`config.mk`:
```
export PLATFORM = asap7
export DESIGN_NAME = ball_engine
export DESIGN_NICKNAME = d
export VERILOG_FILES = /design/src/rtl/pong_pkg.sv /design/src/rtl/move_tick_gen.sv /design/src/rtl/ball_engine.sv
export SDC_FILE = /design/constraint.sdc
export NUM_CORES = 1
export LEC_CHECK = 0
export ABC_AREA = 1
export BUFFER_PORTS_ARGS = -buffer_cell BUFx2_ASAP7_75t_R
export CORE_ASPECT_RATIO = 1.5
export CORE_MARGIN = 1
export CORE_UTILIZATION = 49
export CORNER = TC
export CTS_CLUSTER_DIAMETER = 8
export CTS_CLUSTER_SIZE = 16
export DETAILED_ROUTE_END_ITERATION = 6
export GPL_ROUTABILITY_DRIVEN = 1
export PLACE_DENSITY_LB_ADDON = 0.15
export SETUP_SLACK_MARGIN = 50.0
export SKIP_LAST_GASP = 1
export SLEW_MARGIN = 20
export SYNTH_ARGS = -nofsm -noshare
export SYNTH_HDL_FRONTEND = slang
export SYNTH_HIERARCHICAL = 1
export SYNTH_MINIMUM_KEEP_SIZE = 0
export SYNTH_SLANG_ARGS = --single-unit
```
`constraint.sdc`:
```
# times in ps, capacitances in fF
create_clock -name clk -period 510 [get_ports clk]
set_input_delay 25.5 -clock clk [delete_from_list [all_inputs] [get_ports clk]]
set_output_delay 25.5 -clock clk [all_outputs]
set_load 0.5 [all_outputs]
```
`src/rtl/pong_pkg.sv`:
```
// pong_pkg: playfield geometry, ball FSM states and span-overlap helper shared by paddle and ball logic
package pong_pkg;
    localparam int ACTIVE_ROWS = 480;
    localparam int ACTIVE_COLS = 640;
    localparam int PADDLE_WIDTH = 16;
    localparam int PADDLE_HEIGHT = 64;
    localparam int LEFT_PADDLE_X = PADDLE_WIDTH / 2;
    localparam int RIGHT_PADDLE_X = ACTIVE_COLS - 1 - 3 * PADDLE_WIDTH / 2;
    localparam int XW = $clog2(ACTIVE_COLS);
    localparam int YW = $clog2(ACTIVE_ROWS);
    localparam int CW = XW + 1;
    typedef logic [CW-1:0] coord_t;
    typedef enum logic [1:0] {SERVE, PLAY, SCORED, GAME_OVER} ball_state_t;
    // one extra bit so a+al and b+bl never wrap
    function automatic logic spans_overlap(input coord_t a, input coord_t al, input coord_t b, input coord_t bl);
        return (a + al > b) && (a < b + bl);
    endfunction
endpackage

```
`src/rtl/move_tick_gen.sv`:
```
// move_tick_gen: free-running CLKS_PER_MOVE counter producing a one-clk move tick strobe
module move_tick_gen #(
    parameter int CLKS_PER_MOVE = 250_000
) (
    input  logic clk,
    input  logic rst_n,
    input  logic en,
    output logic tick
);
    localparam int W = $clog2(CLKS_PER_MOVE + 1);
    logic [W-1:0] cnt;
    assign tick = en && cnt == W'(CLKS_PER_MOVE);
    always_ff @(posedge clk or negedge rst_n)
        if (!rst_n) cnt <= '0;
        else if (en) cnt <= tick ? '0 : cnt + W'(1);
endmodule

```
`src/rtl/ball_engine.sv`:
```
// ball_engine: ball motion, wall/paddle bounces, scoring and serve FSM with raster hit output
module ball_engine
    import pong_pkg::*;
#(
    parameter int CLKS_PER_MOVE = 250_000,
    parameter int SIZE = 8,
    parameter int SERVE_DELAY_MOVES = 120,
    parameter int WIN_SCORE = 9
) (
    input  logic          clk,
    input  logic          rst_n,
    input  logic [YW-1:0] row,
    input  logic [XW-1:0] col,
    input  logic [XW-1:0] left_pos,
    input  logic [XW-1:0] right_pos,
    output logic          ball_present,
    output logic [XW-1:0] ball_x,
    output logic [YW-1:0] ball_y,
    output logic [3:0]    score_left,
    output logic [3:0]    score_right,
    output logic          point_pulse
);
    localparam logic [XW-1:0] CX = XW'(ACTIVE_COLS / 2 - SIZE / 2);
    localparam logic [YW-1:0] CY = YW'(ACTIVE_ROWS / 2 - SIZE / 2);
    localparam coord_t SZ = coord_t'(SIZE);
    localparam coord_t PH = coord_t'(PADDLE_HEIGHT);
    localparam int SW = $clog2(SERVE_DELAY_MOVES + 1);
    localparam logic [SW-1:0] SERVE_LAST = SW'(SERVE_DELAY_MOVES - 1);
    ball_state_t state;
    logic tick, dx_neg, dy_neg, dy_toggle, y_top, y_bot, hit_l, hit_r, out_l, out_r, move_left;
    logic [SW-1:0] serve_cnt;
    logic [3:0] next_score;
    coord_t xe, ye;
    move_tick_gen #(.CLKS_PER_MOVE(CLKS_PER_MOVE)) u_tick (
        .clk  (clk),
        .rst_n(rst_n),
        .en   (state != GAME_OVER),
        .tick (tick)
    );
    always_comb begin
        xe = coord_t'(ball_x);
        ye = coord_t'(ball_y);
        y_top = dy_neg && ball_y == '0;
        y_bot = !dy_neg && ye == coord_t'(ACTIVE_ROWS - SIZE);
        hit_l = dx_neg && xe == coord_t'(LEFT_PADDLE_X + PADDLE_WIDTH)
                && spans_overlap(ye, SZ, coord_t'(left_pos), PH);
        hit_r = !dx_neg && xe + SZ == coord_t'(RIGHT_PADDLE_X)
                && spans_overlap(ye, SZ, coord_t'(right_pos), PH);
        out_l = dx_neg && ball_x == '0;
        out_r = !dx_neg && xe == coord_t'(ACTIVE_COLS - SIZE);
        move_left = (dx_neg && !hit_l) || hit_r;
        next_score = (dx_neg ? score_right : score_left) + 4'd1;
        ball_present = state != GAME_OVER && spans_overlap(coord_t'(row), coord_t'(1), ye, SZ)
                       && spans_overlap(coord_t'(col), coord_t'(1), xe, SZ);
    end
    always_ff @(posedge clk or negedge rst_n)
        if (!rst_n) begin
            state <= SERVE;
            ball_x <= CX;
            ball_y <= CY;
            dx_neg <= 1'b0;
            dy_neg <= 1'b0;
            dy_toggle <= 1'b0;
            score_left <= '0;
            score_right <= '0;
            point_pulse <= 1'b0;
            serve_cnt <= '0;
        end else begin
            point_pulse <= 1'b0;
            unique case (state)
                SERVE: if (tick) begin
                    serve_cnt <= serve_cnt == SERVE_LAST ? '0 : serve_cnt + SW'(1);
                    if (serve_cnt == SERVE_LAST) state <= PLAY;
                end
                PLAY: if (tick) begin
                    ball_y <= y_top ? YW'(1) : (y_bot || dy_neg) ? ball_y - YW'(1) : ball_y + YW'(1);
                    dy_neg <= (dy_neg && !y_top) || y_bot;
                    dx_neg <= hit_l ? 1'b0 : hit_r ? 1'b1 : dx_neg;
                    if (out_l || out_r) state <= SCORED;
                    else ball_x <= move_left ? ball_x - XW'(1) : ball_x + XW'(1);
                end
                // dx already points at the loser, so it is kept for the serve
                SCORED: begin
                    if (dx_neg) score_right <= next_score;
                    else score_left <= next_score;
                    point_pulse <= 1'b1;
                    ball_x <= CX;
                    ball_y <= CY;
                    dy_toggle <= !dy_toggle;
                    dy_neg <= !dy_toggle;
                    serve_cnt <= '0;
                    state <= next_score == 4'(WIN_SCORE) ? GAME_OVER : SERVE;
                end
                default: ;
            endcase
        end
endmodule

```
==> results of run 1 <==
[timing repair]
| item | 4_1_cts | 5_1_grt |
|---|---|---|
| hold endpoints to repair | 6 | 0 |
| endpoints found under the setup margin | 10 | 13 |
| pin swaps | 25 | 16 |
| gates resized for setup | 11 | 0 |
| setup buffers | 21 | 9 |
| hold buffers | 1 | 0 |
[Yosys cell counts (all sizes together)]
cell type / number
AND2: 56
AND3: 26
AND4: 5
AND5: 4
AO21: 49
AO22: 3
AO221: 7
AO32: 9
AOI21: 33
AOI211: 1
AOI22: 11
AOI221: 1
BUF: 20
DFFASRHQN: 58
FA: 2
INV: 132
MAJ: 5
NAND2: 78
NAND3: 18
NOR2: 101
NOR3: 7
OA21: 26
OA211: 3
OA22: 6
OAI21: 52
OAI22: 3
OR2: 7
OR3: 11
OR4: 1
OR5: 1
TIEHI: 2
XNOR2: 6
XOR2: 45
[state kept, by name (all words and copies together), names as in the netlist]
register     count
serve_cnt        7
score_right      4
dy_toggle        1
score_left       4
state            2
u_tick/cnt      18
dy_neg           1
ball_x          10
point_pulse      1
ball_y           9
dx_neg           1
[how the worst max path moves through the flow]
stage | endpoint | cells after the start
6_report | ball_x[6] | 19
5_1_grt | ball_x[6] | 19
4_1_cts | ball_x[6] | 19
3_5_place_dp | ball_x[9] | 18
3_3_place_gp | ball_x[9] | 18
2_1_floorplan | ball_x[6] | 18
[layout by cell type, fill, tap and decap left out, types with 7 or more instances in the layout]
cell type and instances:
INVx1 115, NOR2x1 86, NAND2x1 71, BUFx2 71, DFFASRHQNx1 58, TIEHIx1 58, OAI21x1 52, BUFx3 52
AND2x2 51, AO21x1 48, XOR2x2 41, AOI21x1 33, OA21x2 26, AND3x1 26, NOR2x2 15, NAND3x1 14
AOI22x1 11, OR3x1 11, INVx2 10, AO32x1 9, BUFx4 9, AO221x1 7, OR2x2 7, INVx3 7
NAND2x2 7
[layout make-up]
cell class              count  area share (%)
clock inverters             3           0.210
flip-flops and latches     58            19.8
clock buffers              13            1.41
multi-input cells         577            57.6
inverters                 132            5.58
well taps                 124            3.25
tie cells                  58            2.28
repair buffers            130            9.90
[routing by layer]
metal  global-route usage [%]  vias up  wire, µm
M5                       2.54        0        58
M2                       18.5     3802       648
M4                       1.30       60        95
M3                       22.5      236      1100
M1                          -     2855         -
M7                          0        -         0
M6                          0        0         0
[worst max-delay path, cell delays in order (launching register included)]
cell and delay [ps]:
DFFASRHQNx1 66, BUFx3 25, NOR2x2 18, NAND2x2 24
NOR2x2 23, OR2x2 35, XOR2x2 36, NAND2x1 11
OAI21x1 16, NAND2x1 12, AOI21x1 21, NOR2x2 18
BUFx6f 24, INVx4 8, FAx1 21, NOR2x1 22
AND3x1 29, NOR2x1 15, AND2x2 24, OAI21x1 11
[kinds of logic after synthesis]
kind of cell	after synthesis
AO/OA/AOI/OAI	204
buffers and inverters	152
XOR/XNOR	51
other	2
flip-flops	58
AND/OR/NAND/NOR	315
adder cells (fa/ha/maj)	7
[metrics by stage]
step           cells  utilization, %
5_1_grt         1095            58.9
3_3_place_gp    1048            56.2
6_report        1095            58.9
2_1_floorplan    845               -
4_1_cts         1086            58.5
3_5_place_dp    1048            56.2
[report_power, final]
part	switching (mW)	internal, mW	total (mW)
combinational	0.0229	0.0160	0.0390
clock	0.0516	0.0588	0.110
sequential	0	0.0772	0.0772
==> out/results.txt, run 1 <==
outcome: completed
post-route minimum period: 480 ps
DRC: 0
Avg WL per Cell: 1.74 µm
core area: 189 µm²
#FFs+latches synth: 58
register area share after synthesis: 23.3%
dpl ws: -19.3 ps
critical path fanouts, max: 7
final worst slack: 30.0 ps
CTS H-tree depth: 3
Critical path origin: ball_y[3]
Max Cap Viol: 0
share of the synthesized area in the top cell type: 23.3%
First DRT Iteration DRCs: 79
Cells after Synth: 789
largest cells by area after synthesis: DFFASRHQNx1 (23%), NOR2x1 (8.1%), XOR2x2 (7.0%)
clock-pin slew on the worst setup and hold paths: 22 ps
largest family of logic cells by synthesized area: simple AND/OR/NAND/NOR gates
setup violators final: 0
Area Overhead vs Synth: 18.0%
Worst Max-Slew Pin Slew: 210 ps
total power: 0.227 mW
final net count: 1,009
ant diodes: 0
Setup TNS Final: 0 ps
Slew HR: 34.3%
post-route ant nets: 0
first-pass GRT wire length: 3090 µm
yosys warns: 33
worst reg2reg path depth: 19
Initial Util: 49.9%
CTS root buf: BUFx4
HPWL after DPL: 1570 µm
Mapped Area: 94.3 µm²
Vias/cell: 6.35
simple-gate area share of the yosys netlist: 33.7%
R2R Setup Slk: 30 ps
GR Overflow Total: 0
Arr. time, crit path: 524 ps
Die W: 13.3 µm
Leak: 107 nW
layout cell share with drive strength beyond 1: 35.2%
RSZ-0062 raised after global routing: true
CTS Buf Count: 9
largest net degree at the start of global routing: 41
compound-cell area share of the yosys netlist: 24.3%
Worst Hold Class: primary input to async pin
# fillers: 1,126
vias: 6,953
Placed Area: 106 µm²
GRT Resource Usage Total: 9.37%
gpl congestion: 0.555
Detailed Route WL: 1910 µm
Crit. End Element: register
Worst-Skew Late Latency: 62 ps
WP data required: 554 ps
XOR/XNOR share of the synthesized area: 8.73%
number of global-route vias before repair: 6,680
Worst Hold Slack: 7.44 ps
adder-cell share of the synthesized area: 1.13%
final hold violation count: 0
critical path class: register to register
CTS sink count: 58
clk buf depth: 2
IO buf count: 69
VDD IR max: 0.942 mV
r2r startpoint: ball_y[3]
Mean Syn Cell Area: 0.120 µm²
CP startpoint kind: register
CTS tree: built
die span in y: 19.0 µm
Register Area: 22.0 µm²
1st-pass router iterations: 3
fmax: 2080 MHz
skew final: 4.42 ps
fin area: 111 µm²
Multi-input gate area: 64.1 µm²
Slew Viols, Final: 0
Synth area leader: DFFASRHQNx1
I/O pin count: 70
area of the die: 253 µm²
RR Endpoint: ball_x[6]
Final Cycle Share: 94.1%
Std-Cell Rows: 62
pwr/cell area: 2040 nW/µm²
Distinct cells, synth: 45
Power figures use the tool's default switching activity.
==> run 2: changes to the inputs <==
--- a/config.mk
+++ b/config.mk
@@ -5,8 +5,9 @@
 export SDC_FILE = /design/constraint.sdc
 export NUM_CORES = 1
 export LEC_CHECK = 0
-export ABC_AREA = 1
+export ABC_AREA = 0
 export BUFFER_PORTS_ARGS = -buffer_cell BUFx2_ASAP7_75t_R
+export CAP_MARGIN = 0
 export CORE_ASPECT_RATIO = 1.5
 export CORE_MARGIN = 1
 export CORE_UTILIZATION = 49
@@ -18,7 +19,7 @@
 export PLACE_DENSITY_LB_ADDON = 0.15
 export SETUP_SLACK_MARGIN = 50.0
 export SKIP_LAST_GASP = 1
-export SLEW_MARGIN = 20
+export SLEW_MARGIN = 30
 export SYNTH_ARGS = -nofsm -noshare
 export SYNTH_HDL_FRONTEND = slang
 export SYNTH_HIERARCHICAL = 1
==> out/results.txt, run 2 <==
outcome: completed
#FFs+latches synth: 58 (unchanged)
largest net degree at the start of global routing: 32 (-22%)
pwr/cell area: 2240 nW/µm² (+10%)
biggest regs: u_tick/cnt x18, ball_x x10, ball_y x9
Worst-Skew Late Latency: 61 ps (about the same)
most frequent cell after synthesis: INVx1
CP endpoint: ball_x[8]
Synth area leader: DFFASRHQNx1
Leak: 97.1 nW (-9.0%)
layout cell share with drive strength beyond 1: 39.6% (+4.4 points)
skew final: 4.26 ps (-0.158 ps)
critical path fanouts, max: 4 (-3)
CTS root buf: BUFx4
critical path class: register to register
First DRT Iteration DRCs: 200 (+150%)
post-route ant nets: 0 (unchanged)
Placed Cells: 930 (-11%)
worst reg2reg path depth: 17 (-2)
sw power: 0.0716 mW (-4.0%)
Slew HR: 54.1% (+20 points)
I/O pin count: 70 (unchanged)
Placed Area: 97.1 µm² (-8.5%)
DRC: 0 (unchanged)
vias: 7,039 (+1.2%)
Cells after Synth: 680 (-14%)
setup violators final: 0 (unchanged)
most frequent cells in the layout: BUFx2 (71), AO21x1 (65), INVx1 (64)
core area: 170 µm² (-9.8%)
Crit. End Element: register
Detailed Route WL: 1900 µm (-0.26%)
IO buf count: 69 (unchanged)
GR Overflow Total: 0 (unchanged)
commonest cells in the netlist: INVx1 (68), AO21x1 (65), DFFASRHQNx1 (58)
M4 Track Usage GR: 1.94% (+0.64 points)
dominant synthesized flop cell: DFFASRHQNx1
fin area: 101 µm² (-9.4%)
Std-Cell Rows: 59 (-4.8%)
clock power share: 48.4% (-0.3 points)
Final Cycle Share: 99.9% (+5.8 points)
yosys warns: 33 (unchanged)
Slew Viols, Final: 0 (unchanged)
Reg power frac: 34.5% (+0.4 points)
Initial Util: 49.9% (about the same)
final hold violation count: 0 (unchanged)
Synth async-reset ratio: 100% (unchanged)
final net count: 881 (-13%)
Arr. time, crit path: 551 ps (+28 ps)
Worst Hold Class: primary input to async pin
Vias/cell: 7.32 (+15%)
VDD IR max: 1.43 mV (+52%)
GRT Resource Usage Total: 9.95% (+0.58 points)
Max Cap Viol: 0 (unchanged)
final core utilization: 59.2% (+0.29 points)
die span in y: 18.1 µm (-4.5%)
RSZ-0062 raised after global routing: true
HPWL after DPL: 1520 µm (-3.1%)
Setup TNS Final: 0 ps (unchanged)
Biggest register: u_tick/cnt
M2 Use GR: 20.2% (+1.7 points)
r2r startpoint: ball_y[4]
ant diodes: 0 (unchanged)
M3 Use GR: 23.5% (+0.96 points)
CTS sink count: 58 (unchanged)
number of global-route vias before repair: 6,562 (-1.8%)
Avg WL per Cell: 1.98 µm (+14%)
CTS tree: built
gpl congestion: 0.540 (-2.8%)
CTS H-tree depth: 3 (unchanged)
CP startpoint kind: register
commonest non-fill, non-tap cell in the layout: BUFx2
clock-pin slew on the worst setup and hold paths: 21 ps (about the same)
Largest register FFs: 18 (unchanged)
first-pass GRT wire length: 3070 µm (-0.62%)
fmax: 1960 MHz (-5.8%)
Distinct cells, synth: 48 (+6.7%)
clk buf depth: 2 (unchanged)
share of the synthesized area in the top cell type: 25.9% (+2.6 points)
RR Endpoint: ball_x[8]
Sw Share: 31.7% (-1.2 points)
largest cells by area after synthesis: DFFASRHQNx1 (26%), AO21x1 (6.7%), XOR2x2 (5.5%)
area of the die: 231 µm² (-8.7%)
Critical path origin: ball_y[4]
non-filler cells, final: 961 (-12%)
WP data required: 552 ps (-2 ps)
Mean Syn Cell Area: 0.125 µm² (+4.5%)
Area Overhead vs Synth: 18.7%
Mapped Area: 85.0 µm² (-9.9%)
post-route minimum period: 509 ps (+29.4 ps)
Die W: 12.8 µm (-4.3%)
register area share after synthesis: 25.9% (+2.6 points)
power share of the combinational group: 17.1% (about the same)
Worst Max-Slew Pin Slew: 147 ps (-63.4 ps)
1st-pass router iterations: 4 (+1)
Cell Int Power: 0.154 mW (+1.7%)
R2R Setup Slk: 0.6 ps (-29 ps)
CTS Buf Count: 9 (unchanged)
grt peak-use layer: M3
-- run 2: cell types whose count changed after synthesis, sizes merged, moves of 23 or more --
| cell | before | now |
|---|---|---|
| NAND2 | 78 | 33 |
| AND2 | 56 | 19 |
| NOR2 | 101 | 19 |
| OR3 | 11 | 43 |
| BUF | 20 | 44 |
| OAI21 | 52 | 29 |
| INV | 132 | 69 |
-- run 2: metrics by stage --
step	worst slack [ps]	power [mW]	hold WS, ps
6_report	0.633	0.226	1.42
5_1_grt	-10.4	0.234	2.80
4_1_cts	5.74	0.227	0.960
3_5_place_dp	-3.89	0.119	54.2
3_3_place_gp	3.57	0.118	55.1
2_1_floorplan	-28.5	0.105	-1.17
-- run 2: power groups by stage --
| stage | Sequential [mW] | Clock (mW) | Combinational (mW) |
|---|---|---|---|
| after global placement | 0.0804 | 0 | 0.0377 |
| after CTS | 0.0780 | 0.111 | 0.0384 |
| after detailed placement | 0.0804 | 0 | 0.0382 |
| final | 0.0780 | 0.110 | 0.0386 |
| after floorplan | 0.0804 | 0 | 0.0251 |
| after global routing | 0.0779 | 0.115 | 0.0406 |
-- run 2: layer usage --
metal / routed length (µm) / up-vias
M3: 1080 / 368
M2: 640 / 3929
M6: 0 / 0
M4: 137 / 49
M1: - / 2693
M7: 0 / -
M5: 41 / 0
-- run 2: what timing repair did --
item | in CTS | in global routing
pin swaps | 4 | 11
setup endpoints to repair | 4 | 8
gates resized for setup | 15 | 6
setup buffers | 10 | 4
hold buffers | 1 | 0
hold endpoints to repair | 17 | 0
-- run 2: layout make-up --
| class | count | area [µm²] |
|---|---|---|
| Tie cell | 58 | 2.54 |
| Multi-Input combinational cell | 507 | 56.4 |
| Fill cell | 1012 | 69.5 |
| Sequential cell | 58 | 22.0 |
| Timing Repair Buffer | 135 | 11.5 |
| Inverter | 69 | 3.12 |
| Clock buffer | 13 | 1.57 |
| Tap cell | 118 | 3.44 |
| Clock inverter | 3 | 0.233 |
-- run 2: cells by family after synthesis --
kind of cell             after synthesis  share of synthesized area, %
adder cells (fa/ha/maj)               18                          2.95
flip-flops                            58                          25.9
AND/OR/NAND/NOR                      231                          25.7
AO/OA/AOI/OAI                        204                          27.4
buffers and inverters                113                          7.69
XOR/XNOR                              54                          10.2
other                                  2                         0.103
-- run 2: how the worst min path moves through the flow --
stage / cells past startpoint / end / from / slack, ps
5_1_grt: 2 / ball_x[6] / rst_n / 3
6_report: 2 / serve_cnt[2] / rst_n / 1
3_3_place_gp: 1 / ball_x[6] / rst_n / 55
3_5_place_dp: 1 / point_pulse / rst_n / 54
4_1_cts: 2 / serve_cnt[2] / rst_n / 1
2_1_floorplan: 0 / ball_x[2] / rst_n / -1
-- run 2: critical path, cell delays in order, from the launching register on --
cell and delay, ps:
DFFASRHQNx1 70, BUFx6f 27, XOR2x2 31, OR3x1 35, NAND2x1 15, AND5x1 38, AND3x1 32, OA31x2 34
NOR2x2 13, INVx2 11, FAx1 21, OR3x1 38, OR5x1 40, INVx1 12, OR3x1 15, OA211x2 28
XNOR2x1 15, NAND2x2 12
==> run 3: changes to the inputs <==
--- a/config.mk
+++ b/config.mk
@@ -6,7 +6,7 @@
 export NUM_CORES = 1
 export LEC_CHECK = 0
 export ABC_AREA = 0
-export BUFFER_PORTS_ARGS = -buffer_cell BUFx2_ASAP7_75t_R
+export BUFFER_PORTS_ARGS = -buffer_cell BUFx4_ASAP7_75t_R
 export CAP_MARGIN = 0
 export CORE_ASPECT_RATIO = 1.5
 export CORE_MARGIN = 1
@@ -17,6 +17,7 @@
 export DETAILED_ROUTE_END_ITERATION = 6
 export GPL_ROUTABILITY_DRIVEN = 1
 export PLACE_DENSITY_LB_ADDON = 0.15
+export REMOVE_ABC_BUFFERS = 1
 export SETUP_SLACK_MARGIN = 50.0
 export SKIP_LAST_GASP = 1
 export SLEW_MARGIN = 30
==> out/results.txt, run 3 (synthesis gave the netlist of run 2 again) <==
clock-pin slew on the worst setup and hold paths: 22 ps (about the same)
CTS sink count: 58 (unchanged)
GRT Resource Usage Total: 10.6% (+0.69 points)
number of global-route vias before repair: 6,778 (+3.3%)
GR Overflow Total: 0 (unchanged)
final worst slack: -8.05 ps (-8.68 ps)
CTS root buf: BUFx4
Biggest register: u_tick/cnt
Area Overhead vs Synth: 21.7%
pwr/cell area: 2200 nW/µm² (-1.9%)
slowest stage delay, CP: 75 ps (+5 ps)
core area: 170 µm² (unchanged)
critical path fanouts, max: 4 (unchanged)
fmax: 1930 MHz (-1.7%)
Crit. End Element: register
post-route minimum period: 518 ps (+8.68 ps)
fin area: 103 µm² (+2.6%)
area of the die: 231 µm² (unchanged)
Placed Cells: 937 (+0.75%)
CTS Buf Count: 9 (unchanged)
final core utilization: 60.7% (+1.5 points)
layout cell share with drive strength beyond 1: 40.1% (+0.45 points)
CTS H-tree depth: 3 (unchanged)
R2R Setup Slk: -8 ps (-9 ps)
DRC: 0 (unchanged)
commonest non-fill, non-tap cell in the layout: BUFx4
WP data required: 553 ps (about the same)
critical path class: register to register
Die W: 12.8 µm (unchanged)
Worst Hold Slack: 3.98 ps (+2.55 ps)
Final Cycle Share: 102% (+1.7 points)
clk buf depth: 2 (unchanged)
ant diodes: 0 (unchanged)
Worst-Skew Late Latency: 64 ps (+3 ps)
Slew HR: 49.8% (-4.3 points)
setup violators final: 1 (+1)
CP dominant cell by count: OR3x1
gpl congestion: 0.590 (+9.3%)
post-route ant nets: 0 (unchanged)
outcome: complete, but fails checks
largest net degree at the start of global routing: 59 (+84%)
biggest regs: u_tick/cnt x18, ball_x x10, ball_y x9
Leak: 103 nW (+6.4%)
Std-Cell Rows: 59 (unchanged)
Max Cap Viol: 0 (unchanged)
Placed Area: 99.8 µm² (+2.7%)
violated checks: setup timing
crit-path cells: OR4x2 -> XOR2x2 -> AO21x1 -> AO32x1 -> AND3x1 -> OA31x2 -> NOR2x2 -> INVx2 -> FAx1 -> OR3x1 -> OR5x1 -> INVx1 -> OR3x1 -> OA211x2 -> XNOR2x1 -> NAND2x2
most frequent cells in the layout: BUFx4 (78), AO21x1 (65), INVx1 (64)
Setup TNS Final: -8.05 ps (-8.05 ps)
total power: 0.228 mW (+0.61%)
I/O pin count: 70 (unchanged)
Critical path origin: ball_y[5]
Initial Util: 49.9% (unchanged)
Vias/cell: 7.36 (+0.46%)
1st-pass router iterations: 4 (unchanged)
First DRT Iteration DRCs: 157 (-22%)
Slew Viols, Final: 0 (unchanged)
Detailed Route WL: 2010 µm (+5.6%)
Worst Max-Slew Pin Slew: 161 ps (+13.8 ps)
Largest register FFs: 18 (unchanged)
Worst Hold Class: primary input to async pin
first-pass GRT wire length: 3220 µm (+5.0%)
die span in y: 18.1 µm (unchanged)
# fillers: 1,000 (-1.2%)
VDD IR max: 1.66 mV (+16%)
CP max stage cell: DFFASRHQNx1
final hold violation count: 0 (unchanged)
CP startpoint kind: register
CTS tree: built
final net count: 889 (+0.91%)
vias: 7,130 (+1.3%)
RSZ-0062 raised after global routing: true
Avg WL per Cell: 2.07 µm (+4.7%)
non-filler cells, final: 969 (+0.83%)
Arr. time, crit path: 562 ps (+10 ps)
r2r startpoint: ball_y[5]
IO buf count: 69 (unchanged)
HPWL after DPL: 1590 µm (+4.4%)
dpl ws: -16.2 ps (-12.3 ps)
skew final: 5.06 ps (+0.795 ps)
run 3: cell count changes in the layout (fill, tap and decap cells not counted), moves of 3 or more:
cell    before  now
BUFx2       71    2
BUFx3       51   60
BUFx4        9   78
BUFx6f      12    9
run 3: worst paths after layout:
check	end	cells after the start
worst max-delay path	ball_x[8]	16
worst min-delay path	ball_x[6]	2
worst max register to register	ball_x[8]	16
worst min register to register	u_tick/cnt[16]	1
max in group asynchronous	ball_y[5]	2
min in group clk	dx_neg	5
run 3: metal layers:
layer	global-route usage [%]	up-vias	routed length (µm)
M1	-	2708	-
M2	19.9	3981	632
M3	25.7	377	1160
M4	2.23	64	144
M5	3.25	0	69
M6	0	0	0
M7	0	-	0
run 3: critical path, delay by kind of cell (launching register included):
kind / cells / cell delay (ps)
buffers and inverters: 2 / 22
XOR/XNOR: 2 / 52
flip-flops: 1 / 75
adder cells (fa/ha/maj): 1 / 21
AND/OR/NAND/NOR: 7 / 212
AO/OA/AOI/OAI: 4 / 114
run 3: timing repair:
| item | CTS | global route |
|---|---|---|
| hold endpoints to repair | 48 | 0 |
| hold buffers | 1 | 0 |
| pin swaps | 12 | 10 |
| setup endpoints to repair | 5 | 5 |
| gates resized for setup | 11 | 4 |
| gates cloned | 0 | 1 |
| setup buffers | 8 | 6 |
run 3: report_power, final:
group,internal [mW],leakage [nW],switching [mW]
clock network,0.0510,2.13,0.0566
logic,0.0208,92.6,0.0211
registers,0.0778,8.68,0
total,0.150,103,0.0777
run 3: layout make-up:
cell class	count	area, µm²	share of cell area [%]
Tie cell	58	2.54	2.45
Sequential cell	58	22.0	21.3
Inverter	69	3.09	2.99
Clock inverter	5	0.437	0.423
Tap cell	118	3.44	3.33
Clock buffer	11	1.30	1.25
Multi-Input combinational cell	507	56.4	54.5
Timing Repair Buffer	143	14.2	13.8
